--- src/rtl/stereo_frame_source.sv ---
// Stereo AXI4-Stream test-pattern source: left and right streams share one handshake,
// and the right image is the left pattern shifted by DISPARITY pixels, clamped at the line end.
module stereo_frame_source #(
    parameter int WIDTH     = 640,
    parameter int HEIGHT    = 480,
    parameter int BPP       = 8,
    parameter int NPPC      = 4,
    parameter int HBLANK    = 16,
    parameter int VBLANK    = 64,
    parameter int DISPARITY = 8
) (
    input  logic                  aclk,
    input  logic                  aresetn,
    input  logic                  enable,
    input  logic [1:0]            pattern_sel,
    output logic                  m_axis_l_tvalid,
    output logic                  m_axis_l_tlast,
    output logic                  m_axis_l_tuser,
    output logic [BPP*NPPC-1:0]   m_axis_l_tdata,
    input  logic                  m_axis_l_tready,
    output logic                  m_axis_r_tvalid,
    output logic                  m_axis_r_tlast,
    output logic                  m_axis_r_tuser,
    output logic [BPP*NPPC-1:0]   m_axis_r_tdata,
    input  logic                  m_axis_r_tready,
    output logic [7:0]            frame_cnt,
    output logic                  frame_done
);

    localparam int BEATS     = WIDTH / NPPC;
    localparam int DW        = BPP * NPPC;
    localparam int XW        = (BEATS > 1) ? $clog2(BEATS) : 1;
    localparam int YW        = (HEIGHT > 1) ? $clog2(HEIGHT) : 1;
    localparam int BLANK_MAX = (HBLANK > VBLANK) ? HBLANK : VBLANK;
    localparam int BW        = (BLANK_MAX > 1) ? $clog2(BLANK_MAX) : 1;

    localparam logic [XW-1:0] X_LAST  = XW'(BEATS - 1);
    localparam logic [YW-1:0] Y_LAST  = YW'(HEIGHT - 1);
    localparam logic [BW-1:0] HB_LAST = BW'((HBLANK > 0) ? HBLANK - 1 : 0);
    localparam logic [BW-1:0] VB_LAST = BW'((VBLANK > 0) ? VBLANK - 1 : 0);

    typedef enum logic [1:0] {S_IDLE, S_ACTIVE, S_HBLANK, S_VBLANK} state_t;

    state_t          state, state_d;
    logic [XW-1:0]   x_beat, x_beat_d;
    logic [YW-1:0]   y, y_d;
    logic [BW-1:0]   blank_cnt, blank_d;
    logic [1:0]      pat, pat_d;
    logic [7:0]      frame_cnt_d;
    logic            frame_done_d;
    logic            tvalid, tvalid_d, tlast, tlast_d, tuser, tuser_d;
    logic [DW-1:0]   l_data, l_data_d, r_data, r_data_d;
    logic            beat_accept;

    assign beat_accept = tvalid & m_axis_l_tready & m_axis_r_tready;

    function automatic logic [BPP-1:0] pattern_pixel(input logic [1:0] sel, input logic [31:0] px,
                                                     input logic [31:0] py, input logic [7:0] fc);
        logic [31:0] sum;
        sum = px + py + {24'd0, fc};
        case (sel)
            2'd0:    pattern_pixel = px[BPP-1:0];
            2'd1:    pattern_pixel = py[BPP-1:0];
            2'd2:    pattern_pixel = (px[3] ^ py[3]) ? '1 : '0;
            default: pattern_pixel = sum[BPP-1:0];
        endcase
    endfunction

    always_ff @(posedge aclk) begin
        // NOTE: non-blocking assignments so every register samples the pre-edge values of the others.
        if (!aresetn) begin
            state      <= S_IDLE;
            x_beat     <= '0;
            y          <= '0;
            blank_cnt  <= '0;
            pat        <= '0;
            frame_cnt  <= '0;
            frame_done <= 1'b0;
            tvalid     <= 1'b0;
            tlast      <= 1'b0;
            tuser      <= 1'b0;
            l_data     <= '0;
            r_data     <= '0;
        end else begin
            state      <= state_d;
            x_beat     <= x_beat_d;
            y          <= y_d;
            blank_cnt  <= blank_d;
            pat        <= pat_d;
            frame_cnt  <= frame_cnt_d;
            frame_done <= frame_done_d;
            tvalid     <= tvalid_d;
            tlast      <= tlast_d;
            tuser      <= tuser_d;
            l_data     <= l_data_d;
            r_data     <= r_data_d;
        end
    end

    always_comb begin
        // NOTE: every variable gets a default first, so no path can leave one unassigned and infer a latch.
        state_d      = state;
        x_beat_d     = x_beat;
        y_d          = y;
        blank_d      = blank_cnt;
        pat_d        = pat;
        frame_cnt_d  = frame_cnt;
        frame_done_d = 1'b0;
        case (state)
            S_IDLE: begin
                if (enable) begin
                    state_d  = S_ACTIVE;
                    x_beat_d = '0;
                    y_d      = '0;
                    pat_d    = pattern_sel;
                end
            end
            S_ACTIVE: begin
                if (beat_accept) begin
                    if (x_beat != X_LAST) begin
                        x_beat_d = x_beat + XW'(1);
                    end else begin
                        x_beat_d = '0;
                        blank_d  = '0;
                        if (y != Y_LAST) begin
                            y_d     = y + YW'(1);
                            state_d = (HBLANK == 0) ? S_ACTIVE : S_HBLANK;
                        end else begin
                            y_d          = '0;
                            frame_done_d = 1'b1;
                            frame_cnt_d  = frame_cnt + 8'd1;
                            state_d      = (VBLANK == 0) ? S_IDLE : S_VBLANK;
                        end
                    end
                end
            end
            S_HBLANK: begin
                if (blank_cnt == HB_LAST) state_d = S_ACTIVE;
                else                      blank_d = blank_cnt + BW'(1);
            end
            default: begin
                if (blank_cnt == VB_LAST) state_d = S_IDLE;
                else                      blank_d = blank_cnt + BW'(1);
            end
        endcase
    end

    // Outputs are precomputed from the next state; a stalled beat recomputes to identical values.
    always_comb begin
        int xl;
        int xr;
        xl       = 0;
        xr       = 0;
        tvalid_d = (state_d == S_ACTIVE);
        tlast_d  = tvalid_d && (x_beat_d == X_LAST);
        tuser_d  = tvalid_d && (x_beat_d == '0) && (y_d == '0);
        l_data_d = '0;
        r_data_d = '0;
        if (tvalid_d) begin
            for (int i = 0; i < NPPC; i++) begin
                xl = int'(x_beat_d) * NPPC + i;
                xr = (xl + DISPARITY > WIDTH - 1) ? WIDTH - 1 : xl + DISPARITY;
                l_data_d[i*BPP +: BPP] = pattern_pixel(pat_d, xl, 32'(y_d), frame_cnt_d);
                r_data_d[i*BPP +: BPP] = pattern_pixel(pat_d, xr, 32'(y_d), frame_cnt_d);
            end
        end
    end

    assign m_axis_l_tvalid = tvalid;
    assign m_axis_r_tvalid = tvalid;
    assign m_axis_l_tlast  = tlast;
    assign m_axis_r_tlast  = tlast;
    assign m_axis_l_tuser  = tuser;
    assign m_axis_r_tuser  = tuser;
    assign m_axis_l_tdata  = l_data;
    assign m_axis_r_tdata  = r_data;

endmodule

--- config.mk ---
export PLATFORM = asap7
export DESIGN_NAME = stereo_frame_source
export DESIGN_NICKNAME = d
export VERILOG_FILES = /design/src/rtl/stereo_frame_source.sv
export SDC_FILE = /design/constraint.sdc
export NUM_CORES = 1
export LEC_CHECK = 0
export ABC_AREA = 1
export BUFFER_PORTS_ARGS = -buffer_cell BUFx2_ASAP7_75t_R
export CORE_ASPECT_RATIO = 0.9
export CORE_MARGIN = 1
export CORE_UTILIZATION = 51
export CORNER = WC
export CTS_CLUSTER_DIAMETER = 40
export DETAILED_ROUTE_END_ITERATION = 6
export PLACE_DENSITY = 0.73
export SYNTH_ARGS = -nofsm -noshare
export SYNTH_HDL_FRONTEND = slang
export SYNTH_SLANG_ARGS = --single-unit
--- constraint.sdc ---
# times in ps, capacitances in fF
create_clock -name aclk -period 2250 [get_ports aclk]
set_input_delay 450 -clock aclk [delete_from_list [all_inputs] [get_ports aclk]]
set_output_delay 450 -clock aclk [all_outputs]
set_load 2 [all_outputs]
==> results of run 1 <==
[cells in the mapped netlist, types with 3 or more instances]
library cell | count | area share, %
AND5x1 | 4 | 0.47
NOR2x2 | 7 | 1.0
OR3x1 | 14 | 1.2
OA21x2 | 22 | 2.3
AND3x1 | 31 | 2.7
XNOR2x2 | 7 | 1.1
AND2x2 | 42 | 3.7
AO21x1 | 71 | 6.2
INVx2 | 4 | 0.23
XOR2x2 | 17 | 2.7
NOR2x1 | 71 | 6.2
AO32x1 | 3 | 0.35
OAI21x1 | 46 | 5.4
FAx1 | 23 | 4.7
AOI21x1 | 77 | 9.0
BUFx12f | 3 | 0.79
NOR3x1 | 9 | 1.5
BUFx2 | 36 | 2.6
DFFHQNx1 | 99 | 29
OR2x2 | 6 | 0.53
OA211x2 | 13 | 1.5
INVx1 | 174 | 7.7
NAND3x1 | 9 | 1.5
NAND2x2 | 7 | 1.0
NAND2x1 | 55 | 4.8
[metrics by stage]
stage	setup slack [ps]	util [%]	area [µm²]
after floorplan	981.8	-	99.42
final	939.8	56.21	107.0
after global routing	911.2	56.21	107.0
after detailed placement	847.0	55.25	105.2
after global placement	865.2	55.25	105.2
after CTS	953.5	56.21	107.0
[area by class of cell]
class,instances,area [µm²],area share (%)
repair buffers,88,6.415,5.995
multi-input cells,541,58.96,55.10
clock buffers,11,1.429,1.335
well taps,96,2.799,2.616
inverters,181,8.121,7.590
flip-flops and latches,99,28.87,26.98
clock inverters,5,0.4082,0.3815
[path summary, 6_finish.rpt]
check / endpoint / startpoint / cells after the start / slack [ps]
max: m_axis_r_tdata[6]$_SDFF_PN0_ / m_axis_l_tready / 21 / 940
max reg2reg: m_axis_r_tdata[6]$_SDFF_PN0_ / state[1]$_SDFF_PN0_ / 21 / 1130
min: blank_cnt[3]$_SDFFE_PN0P_ / blank_cnt[3]$_SDFFE_PN0P_ / 3 / 115
min reg2reg: blank_cnt[3]$_SDFFE_PN0P_ / blank_cnt[3]$_SDFFE_PN0P_ / 3 / 115
[cell usage in the layout (no fill, tap or decap)]
cell type	count
NAND2x2	7
BUFx2	89
NOR2x2	7
INVx3	7
INVx2	5
OA21x2	22
MAJx2	1
NAND3x2	2
AO32x1	3
INVx6	1
AND4x1	1
BUFx4	9
BUFx24	1
NOR2x1	71
AND2x4	1
DFFHQNx1	99
NOR3x1	9
OAI21x1	46
XNOR2x2	7
NAND2x1	55
OR3x1	14
AND2x2	42
AOI21x1	77
OR2x2	6
AND3x1	31
AND3x2	1
NAND3x1	9
FAx1	23
INVx4	1
AND5x1	4
INVx1	172
OA211x2	13
AO21x1	71
AO22x1	1
XOR2x2	17
[registers in the layout, indices dropped and copies added, names as in the netlist]
register and cells:
x_beat 8, m_axis_r_tdata 30, pat 2, blank_cnt 6
m_axis_l_tdata 30, y 9, m_axis_l_tvalid 1, state 2
frame_cnt 8, frame_done 1, m_axis_l_tuser 1, m_axis_l_tlast 1
[cells by family (layout without fill, tap and decap cells)]
family	Yosys count	in the layout	share of synthesized area (%)
buf+inv	221	285	11.66
fa+ha+maj	24	24	4.854
simple gates	260	260	25.63
xor+xnor	24	24	3.872
flops	99	99	29.04
compound gates	233	233	24.95
[metal layers]
metal | vias to the layer above | global-route usage, % | wire length, µm
M1 | 2769 | - | -
M2 | 3627 | 21.80 | 752
M3 | 342 | 17.47 | 862
M4 | 52 | 2.771 | 180
M5 | 0 | 1.880 | 41
M6 | 0 | 0 | 0
M7 | - | 0 | 0
[worst max-delay path, cell delays in order]
cell and delay (ps):
BUFx2 30, NAND2x1 31, OAI21x1 38, OAI21x1 27, AOI21x1 94, NOR2x2 65, NAND2x2 41, NOR2x2 28
OAI21x1 57, OA21x2 55, FAx1 95, INVx1 47, AND3x1 54, INVx1 20, AOI21x1 36, OAI21x1 37
INVx1 27, FAx1 36, AND2x2 44, OR3x1 47, AOI21x1 18
[where the power goes]
part | switching (µW) | leakage, µW | internal [µW]
logic | 28.7 | 1.15 | 15.4
registers | 2.64 | 0.253 | 49.7
clock network | 13.8 | 0.0321 | 10.3
==> flow_summary_export.csv, run 1 <==
group,metric,value,unit
grt,grt_max_degree,33,
finish,stdcell_count,1021,
timing,maxSlewViolCount,0,
routing,vias_per_cell,6.650,
routing,drtIter0Drc,162,
timing,rsz0062_at_grt,"no",
timing,whs,114.6,ps
clocking,cts_setup_buffers,0,
timing,setup_viol,0,
worst_setup_path,critPathLaunchType,"input port",
die,fp.dieW,16.72,µm
die,start_util,52.23,%
clocking,cts-root-buf,"BUFx4",
timing,skew,8.122,ps
finish,diodes,0,
grt,grt_pass1_vias,6118,
status,outcome,"finished clean",
grt,grt.total_usage,9.034,%
routing,firstDrtPassIters,3,
routing,wl_per_cell,1.800,µm
power_and_ir_drop,power.total,122.2,µW
routing,ant_nets,0,
worst_setup_path,critical_path_arrival,1385,ps
placement,place.port_buffers,85,
logic_synthesis,synth_area_per_cell,0.1155,µm²
logic_synthesis,ys_types,34,
power_and_ir_drop,ir_drop,518.5,µV
finish,final_nets,950,
logic_synthesis,synth_nets,891,
grt,grt_pass1_wl,2967,µm
routing,drcViolationCount,0,
clocking,numClockSinks,99,
placement,dp_cells,1005,
clocking,htreeDepth,3,
worst_setup_path,crit_fanout,10,
die,dieHeight,15.25,µm
logic_synthesis,synthArstFlopShare,0,%
die,dieArea,254.9,µm²
finish,area.growth.synth_to_final,7.626,%
finish,drive_gt1_share,25.84,%
clocking,cts_tree,"built",
logic_synthesis,syn_inst,861,
clocking,clk_pin_slew,43,ps
logic_synthesis,syn_area,99.42,µm²
timing,period_needed,1310,ps
timing,clock.fmax,763.2,MHz
flow_run,drv.max_cap_violation_count,0,
timing,hold_violations,0,
power_and_ir_drop,power.density,1142,nW/µm²
hold_path,hold_path.class,"reg2reg",
logic_synthesis,yosys_register_bits,99,
clocking,insertion_delay,101,ps
timing,worst_slew_pin_slew,271.5,ps
routing,wl,1838,µm
finish,n_fill_cell,1040,
die,core,190.4,µm²
logic_synthesis,ys_seq_area_share,29.04,%
clocking,cts.repair.resized,0,
logic_synthesis,ys_warn_count,1,
timing,fin_crit_sh,58.23,%
clocking,cts_made_buffers,9,
grt,grt_overflow,0,
timing,relSlewSlack,15.17,%
placement,place_hpwl,1530,µm
placement,gp_congestion,0.6185,
power_and_ir_drop,leakagePower,1.431,µW
die,rows,48,
clocking,cts.path.max_buffers,2,
clocking,cts_hold_buf,0,
timing,setup-tns-final,0,ps
logic_synthesis,synth_ff_type,"DFFHQNx1",
worst_setup_path,cp-end-kind,"flip-flop",
die,pin_count,86,
worst_setup_path,cp.required,2325,ps
routing,vias,6790,
worst_setup_path,critPathKind,"in2reg",
(Power assumes the default switching activity.)
==> run 2: changes to the inputs <==
--- a/config.mk
+++ b/config.mk
@@ -5,7 +5,7 @@
 export SDC_FILE = /design/constraint.sdc
 export NUM_CORES = 1
 export LEC_CHECK = 0
-export ABC_AREA = 1
+export ABC_AREA = 0
 export BUFFER_PORTS_ARGS = -buffer_cell BUFx2_ASAP7_75t_R
 export CORE_ASPECT_RATIO = 0.9
 export CORE_MARGIN = 1
@@ -13,7 +13,7 @@
 export CORNER = WC
 export CTS_CLUSTER_DIAMETER = 40
 export DETAILED_ROUTE_END_ITERATION = 6
-export PLACE_DENSITY = 0.73
+export PLACE_DENSITY = 0.72
 export SYNTH_ARGS = -nofsm -noshare
 export SYNTH_HDL_FRONTEND = slang
 export SYNTH_SLANG_ARGS = --single-unit
==> constraint.sdc (replaced) <==
# times in ps, capacitances in fF
create_clock -name aclk -period 1367 [get_ports aclk]
set_input_delay 273.4 -clock aclk [delete_from_list [all_inputs] [get_ports aclk]]
set_output_delay 273.4 -clock aclk [all_outputs]
set_load 2 [all_outputs]
==> run 2 against run 1 <==
Global-route usage rose by 0.88 points; core utilization rose by 0.35 points; worst setup slack got worse by 800 ps; sequential share of layout area fell by 2.1 points; register-to-register slack got worse by 960 ps; flip-flop and latch count did not move; clock-buffer cell count rose by 1; largest power group unchanged; highest routed layer unchanged.
==> flow_summary_export.csv, run 2 <==
group,metric,value,unit
placement,place_hpwl,1738,µm
finish,layout_commonest_cell,"INVx1",
routing,firstDrtPassIters,7,
logic_synthesis,yosys_register_bits,99,
timing,clock.fmax,814.1,MHz
routing,vias_per_cell,7.357,
clocking,clk_pin_slew,47,ps
timing,skew,7.883,ps
clocking,cts.repair.resized,0,
clocking,cts-root-buf,"BUFx4",
timing,period_needed,1228,ps
worst_setup_path,critPathTopFamily,"compound AO/OA/AOI/OAI gates",
die,pin_count,86,
clocking,htreeDepth,3,
worst_setup_path,cp.required,1444,ps
finish,drive_gt1_share,38.53,%
power_and_ir_drop,ir_drop,943.5,µV
grt,globalRoutem2Util,24.91,%
logic_synthesis,ys_seq_area_share,27.04,%
routing,wl,2213,µm
timing,relSlewSlack,19.83,%
finish,final_nets,988,
timing,worst_slew_pin_slew,256.5,ps
finish,layout_common_cells,"INVx1, BUFx2, DFFHQNx1, AND2x2, AO21x1",
timing,setup_viol,0,
routing,wl_per_cell,2.082,µm
die,core,204.8,µm²
logic_synthesis,synth_ff_type,"DFFHQNx1",
worst_setup_path,critPathBufInv,3,
logic_synthesis,synth_area_per_cell,0.1197,µm²
logic_synthesis,syn_area,106.8,µm²
routing,drtIter0Drc,265,
finish,area.growth.synth_to_final,8.521,%
routing,vias,7820,
clocking,cts.path.max_buffers,2,
clocking,cts_made_buffers,9,
placement,dp_slack,40.03,ps
timing,maxSlewViolCount,0,
worst_setup_path,critPathLaunchType,"input port",
power_and_ir_drop,leakagePower,1.679,µW
grt,grt_max_degree,30,
die,start_util,52.12,%
die,rows,50,
status,outcome,"finished clean",
logic_synthesis,yosys.cell_count.top_type,"INVx1",
logic_synthesis,ys_types,39,
logic_synthesis,yosysTopAreaCell,"DFFHQNx1",
clocking,numClockSinks,99,
die,fp.dieW,17.25,µm
logic_synthesis,ys_warn_count,1,
placement,place.port_buffers,85,
logic_synthesis,ys_top_cells_by_area,"DFFHQNx1, OA21x2, AND2x2, INVx1, AO21x1",
timing,postLayoutSetupSlackWorst,138.7,ps
placement,gp_congestion,0.5828,
logic_synthesis,synth_nets,922,
logic_synthesis,yosys-top-cells-count,"INVx1, DFFHQNx1, AND2x2",
hold_path,hold_path.class,"reg2reg",
worst_setup_path,critPathKind,"in2reg",
grt,m4_usage,2.801,%
worst_setup_path,cp-end-kind,"flip-flop",
grt,grt_pass1_wl,3511,µm
grt,use_m3,18.40,%
routing,drcViolationCount,0,
grt,grt_overflow,0,
worst_setup_path,cp_cell_sequence,"BUFx2 > NAND2x1 > OR5x1 > AO31x2 > AO221x1 > AO31x2 > AND2x2 > BUFx2 > NOR2x1 > FAx1 > OA211x2 > AO21x1 > OA211x2 > OR4x1 > OR3x1 > INVx1 > FAx1 > XOR2x2 > AO221x1 > AND2x2",
clocking,cts_hold_buf,0,
worst_setup_path,crit_fanout,8,
logic_synthesis,synthArstFlopShare,0,%
power_and_ir_drop,power.density,1506,nW/µm²
clocking,cts_setup_buffers,0,
grt,grt_pass1_vias,6831,
worst_setup_path,critical_path_arrival,1305,ps
timing,hold_violations,0,
grt,grt-busiest-layer,"M2",
timing,rsz0062_at_grt,"no",
logic_synthesis,synth_top_cell_area_share,27.04,%
worst_setup_path,max_stage_delay,116,ps
logic_synthesis,syn_inst,892,
grt,grt.total_usage,9.917,%
die,dieArea,271.3,µm²
worst_setup_path,critical-path-slowest-cell,"FAx1",
flow_run,drv.max_cap_violation_count,0,
timing,fin_crit_sh,89.86,%
clocking,cts_tree,"built",
finish,diodes,0,
routing,ant_nets,0,
clocking,insertion_delay,100,ps
die,dieHeight,15.73,µm
timing,setup-tns-final,0,ps
## run 2: changes by cell type after synthesis, moves of 13 or more
cell,previous run,this run
XNOR2x2,7,34
OAI21x1,46,16
OA21x2,22,63
OR3x1,14,34
OR4x1,0,27
AND2x2,42,71
AND4x1,1,14
INVx1,174,134
NAND2x1,55,33
AOI21x1,77,11
NOR2x1,71,40
## run 2: through the flow
stage               cell area [µm²]  hold WS [ps]  util [%]  cells  power [µW]
finish                        115.9         132.2     56.56   1063       174.5
global route                  115.9         137.7     56.56   1063       180.0
CTS                           115.9         132.0     56.56   1063       175.4
detailed placement            113.4         129.9     55.35   1047       130.3
global placement              113.4         129.8     55.35   1047       130.0
floorplan                     106.8         118.5         -    892       122.3
## run 2: report_power, final
group          leakage (µW)  switching (µW)  internal, µW  total (µW)
Sequential            0.255            3.09          76.5        79.9
Combinational          1.38            26.1          19.8        47.3
Clock                0.0428            24.3          22.9        47.3
Total                  1.68            53.5           119         174
## run 2: layer usage
metal  wire, µm  vias to the layer above
M7            0                        -
M6            0                        0
M5           53                        0
M4          258                       49
M3         1005                      536
M2          895                     4144
M1            -                     3091
## run 2: worst paths after layout
kind | slack (ps) | cells after the start | startpoint | to
max reg2reg | 173 | 19 | x_beat[1]$_SDFF_PN0_ | m_axis_r_tdata[6]$_SDFF_PN0_
max | 139 | 20 | m_axis_l_tready | m_axis_r_tdata[6]$_SDFF_PN0_
min | 132 | 3 | blank_cnt[3]$_SDFFE_PN0P_ | blank_cnt[3]$_SDFFE_PN0P_
min reg2reg | 132 | 3 | blank_cnt[3]$_SDFFE_PN0P_ | blank_cnt[3]$_SDFFE_PN0P_
## run 2: final cells by class
type,count,area (µm²)
flip-flops and latches,99,28.87
inverters,139,6.182
multi-input cells,600,67.45
clock inverters,4,0.6269
well taps,100,2.916
fillers,1124,88.98
clock buffers,12,1.866
repair buffers,109,7.961
## run 2: logic make-up after synthesis
family / count (synthesis) / synth area share [%]
and+or+nand+nor: 300 / 26.74
adders and majority gates: 31 / 5.380
DFF: 99 / 27.04
xor gates and xnor gates: 51 / 7.661
AOI/OAI and AO/OA: 218 / 23.39
buffers and inverters: 193 / 9.791
## run 2: tightest hold or removal path, stage by stage, from the launching register on
cell      delay [ps]
DFFHQNx1          83
INVx1             18
AO32x1            31
AND2x2            27
==> run 3: changes to the inputs <==
--- a/config.mk
+++ b/config.mk
@@ -8,12 +8,11 @@
 export ABC_AREA = 0
 export BUFFER_PORTS_ARGS = -buffer_cell BUFx2_ASAP7_75t_R
 export CORE_ASPECT_RATIO = 0.9
-export CORE_MARGIN = 1
-export CORE_UTILIZATION = 51
+export CORE_UTILIZATION = 60
 export CORNER = WC
 export CTS_CLUSTER_DIAMETER = 40
 export DETAILED_ROUTE_END_ITERATION = 6
-export PLACE_DENSITY = 0.72
+export PLACE_DENSITY = 0.83
 export SYNTH_ARGS = -nofsm -noshare
 export SYNTH_HDL_FRONTEND = slang
 export SYNTH_SLANG_ARGS = --single-unit
==> run 3 against run 2 <==
Routed wire length decreased by 4.0%; fmax decreased by 1.1%; non-clock buffer count decreased by 3; global-route usage increased by 1.2 points; total power decreased by 5.0%.
==> flow_summary_export.csv, run 3 (same netlist as run 2, synthesis figures left out) <==
group,metric,value,unit
grt,grt_pass1_vias,6863,
worst_setup_path,critPathLaunchType,"input port",
clocking,cts.repair.resized,0,
finish,n_fill_cell,931,
flow_run,drv.max_cap_violation_count,0,
routing,firstDrtPassIters,4,
placement,gp_congestion,0.5970,
power_and_ir_drop,ir_drop,583.7,µV
routing,vias,7839,
finish,final_nets,985,
worst_setup_path,cp.required,1443,ps
die,dieHeight,14.66,µm
clocking,cts_made_buffers,9,
clocking,cts_setup_buffers,0,
clocking,cts.path.max_buffers,2,
power_and_ir_drop,power.density,1445,nW/µm²
clocking,cts_tree,"built",
timing,worst_slew_pin_slew,224.7,ps
power_and_ir_drop,p_comb_share,28.6,%
finish,drive_gt1_share,38.33,%
finish,diodes,0,
hold_path,hold_path.class,"reg2reg",
power_and_ir_drop,sw_frac_of_total,32.11,%
clocking,clk_pin_slew,45,ps
timing,postLayoutSetupSlackWorst,124.6,ps
worst_setup_path,cp-end-kind,"flip-flop",
power_and_ir_drop,p_sw,53.19,µW
placement,place.port_buffers,85,
worst_setup_path,crit_fanout,12,
clocking,cts-root-buf,"BUFx4",
clocking,cts_hold_buf,0,
timing,skew,8.999,ps
die,pin_count,86,
clocking,htreeDepth,3,
timing,period_needed,1242,ps
routing,ant_nets,0,
routing,drcViolationCount,0,
power_and_ir_drop,clockPowerShare,23.1,%
grt,grt_max_degree,30,
clocking,insertion_delay,101,ps
grt,grt_overflow,0,
routing,drtIter0Drc,171,
status,outcome,"finished clean",
routing,wl,2125,µm
finish,layout_commonest_cell,"INVx1",
finish,area.growth.synth_to_final,7.402,%
timing,clock.fmax,804.9,MHz
timing,relSlewSlack,29.77,%
power_and_ir_drop,p_seq_share,48.2,%
clocking,numClockSinks,99,
die,core,173.7,µm²
timing,maxSlewViolCount,0,
timing,rsz0062_at_grt,"no",
power_and_ir_drop,leakagePower,1.660,µW
timing,setup_viol,0,
routing,vias_per_cell,7.452,
worst_setup_path,critical_path_arrival,1318,ps
die,dieArea,235.4,µm²
die,fp.dieW,16.06,µm
die,start_util,61.47,%
worst_setup_path,critPathKind,"in2reg",
die,rows,46,
timing,setup-tns-final,0,ps
timing,hold_violations,0,
grt,grt_pass1_wl,3422,µm
power_and_ir_drop,intPower,110.8,µW
finish,layout_common_cells,"INVx1, BUFx2, DFFHQNx1, AND2x2, AO21x1",
timing,fin_crit_sh,90.88,%
placement,dp_slack,35.41,ps
placement,place_hpwl,1687,µm
grt,grt.total_usage,11.13,%
timing,whs,131.8,ps
routing,wl_per_cell,2.020,µm
-- run 3: cell count changes in the layout (fill, tap and decap cells not counted) --
cell / previous run / this run
BUFx10: 0 / 1
BUFx2: 109 / 106
BUFx24: 2 / 0
CKINVDCx5p33: 1 / 0
INVx3: 3 / 2
INVx5: 0 / 2
INVx6: 2 / 3
-- run 3: layout make-up --
class	instances	area, µm²	area share (%)
clock inverter	5	0.5540	0.4832
tap	92	2.683	2.339
sequential	99	28.87	25.17
multi-input combinational	600	67.45	58.82
timing repair buffer	106	7.742	6.751
inverter	139	6.182	5.391
clock buffer	11	1.196	1.043
-- run 3: per-layer routing --
layer	routed length, µm	vias to the layer above	track usage (%)
M1	-	3085	-
M2	807	4081	27.76
M3	984	617	21.21
M4	291	56	2.807
M5	41	0	2.357
M6	0	0	0
M7	0	-	0
-- run 3: stage by stage --
stage               util [%]  instances  total power [µW]  area, µm²
finish                 66.01       1052             165.7      114.7
global placement       65.01       1036             130.0      112.9
detailed placement     65.01       1036             130.4      112.9
floorplan                  -        892             122.3      106.8
global route           66.01       1052             170.9      114.7
CTS                    66.01       1052             166.4      114.7
-- run 3: critical path, stage by stage --
cell	delay (ps)
BUFx2	22
NAND2x1	33
OR5x1	103
AND2x2	54
AO221x1	48
AO31x2	45
AND2x2	39
BUFx2	40
NOR2x1	26
FAx1	89
BUFx2	70
INVx1	26
AND2x2	34
AO21x1	52
OA211x2	68
OR4x1	69
OR3x1	49
INVx1	20
FAx1	29
XOR2x2	57
AO221x1	35
AND2x2	30
-- run 3: power by group through the flow --
stage | Combinational, µW | Clock, µW | Sequential, µW
after detailed placement | 47.4 | 0 | 83.0
after floorplan | 40.5 | 0 | 81.8
after global routing | 49.8 | 40.8 | 80.3
after CTS | 47.5 | 39.0 | 79.9
final | 47.4 | 38.3 | 79.9
after global placement | 47.0 | 0 | 83.0
-- run 3: worst paths after layout --
kind	from	endpoint	slack (ps)	depth (start not counted)
worst max-delay path	m_axis_l_tready	m_axis_r_tdata[6]$_SDFF_PN0_	125	22
worst min-delay path	blank_cnt[3]$_SDFFE_PN0P_	blank_cnt[3]$_SDFFE_PN0P_	132	3
worst max register to register	x_beat[1]$_SDFF_PN0_	m_axis_r_tdata[6]$_SDFF_PN0_	132	21
worst min register to register	blank_cnt[3]$_SDFFE_PN0P_	blank_cnt[3]$_SDFFE_PN0P_	132	3
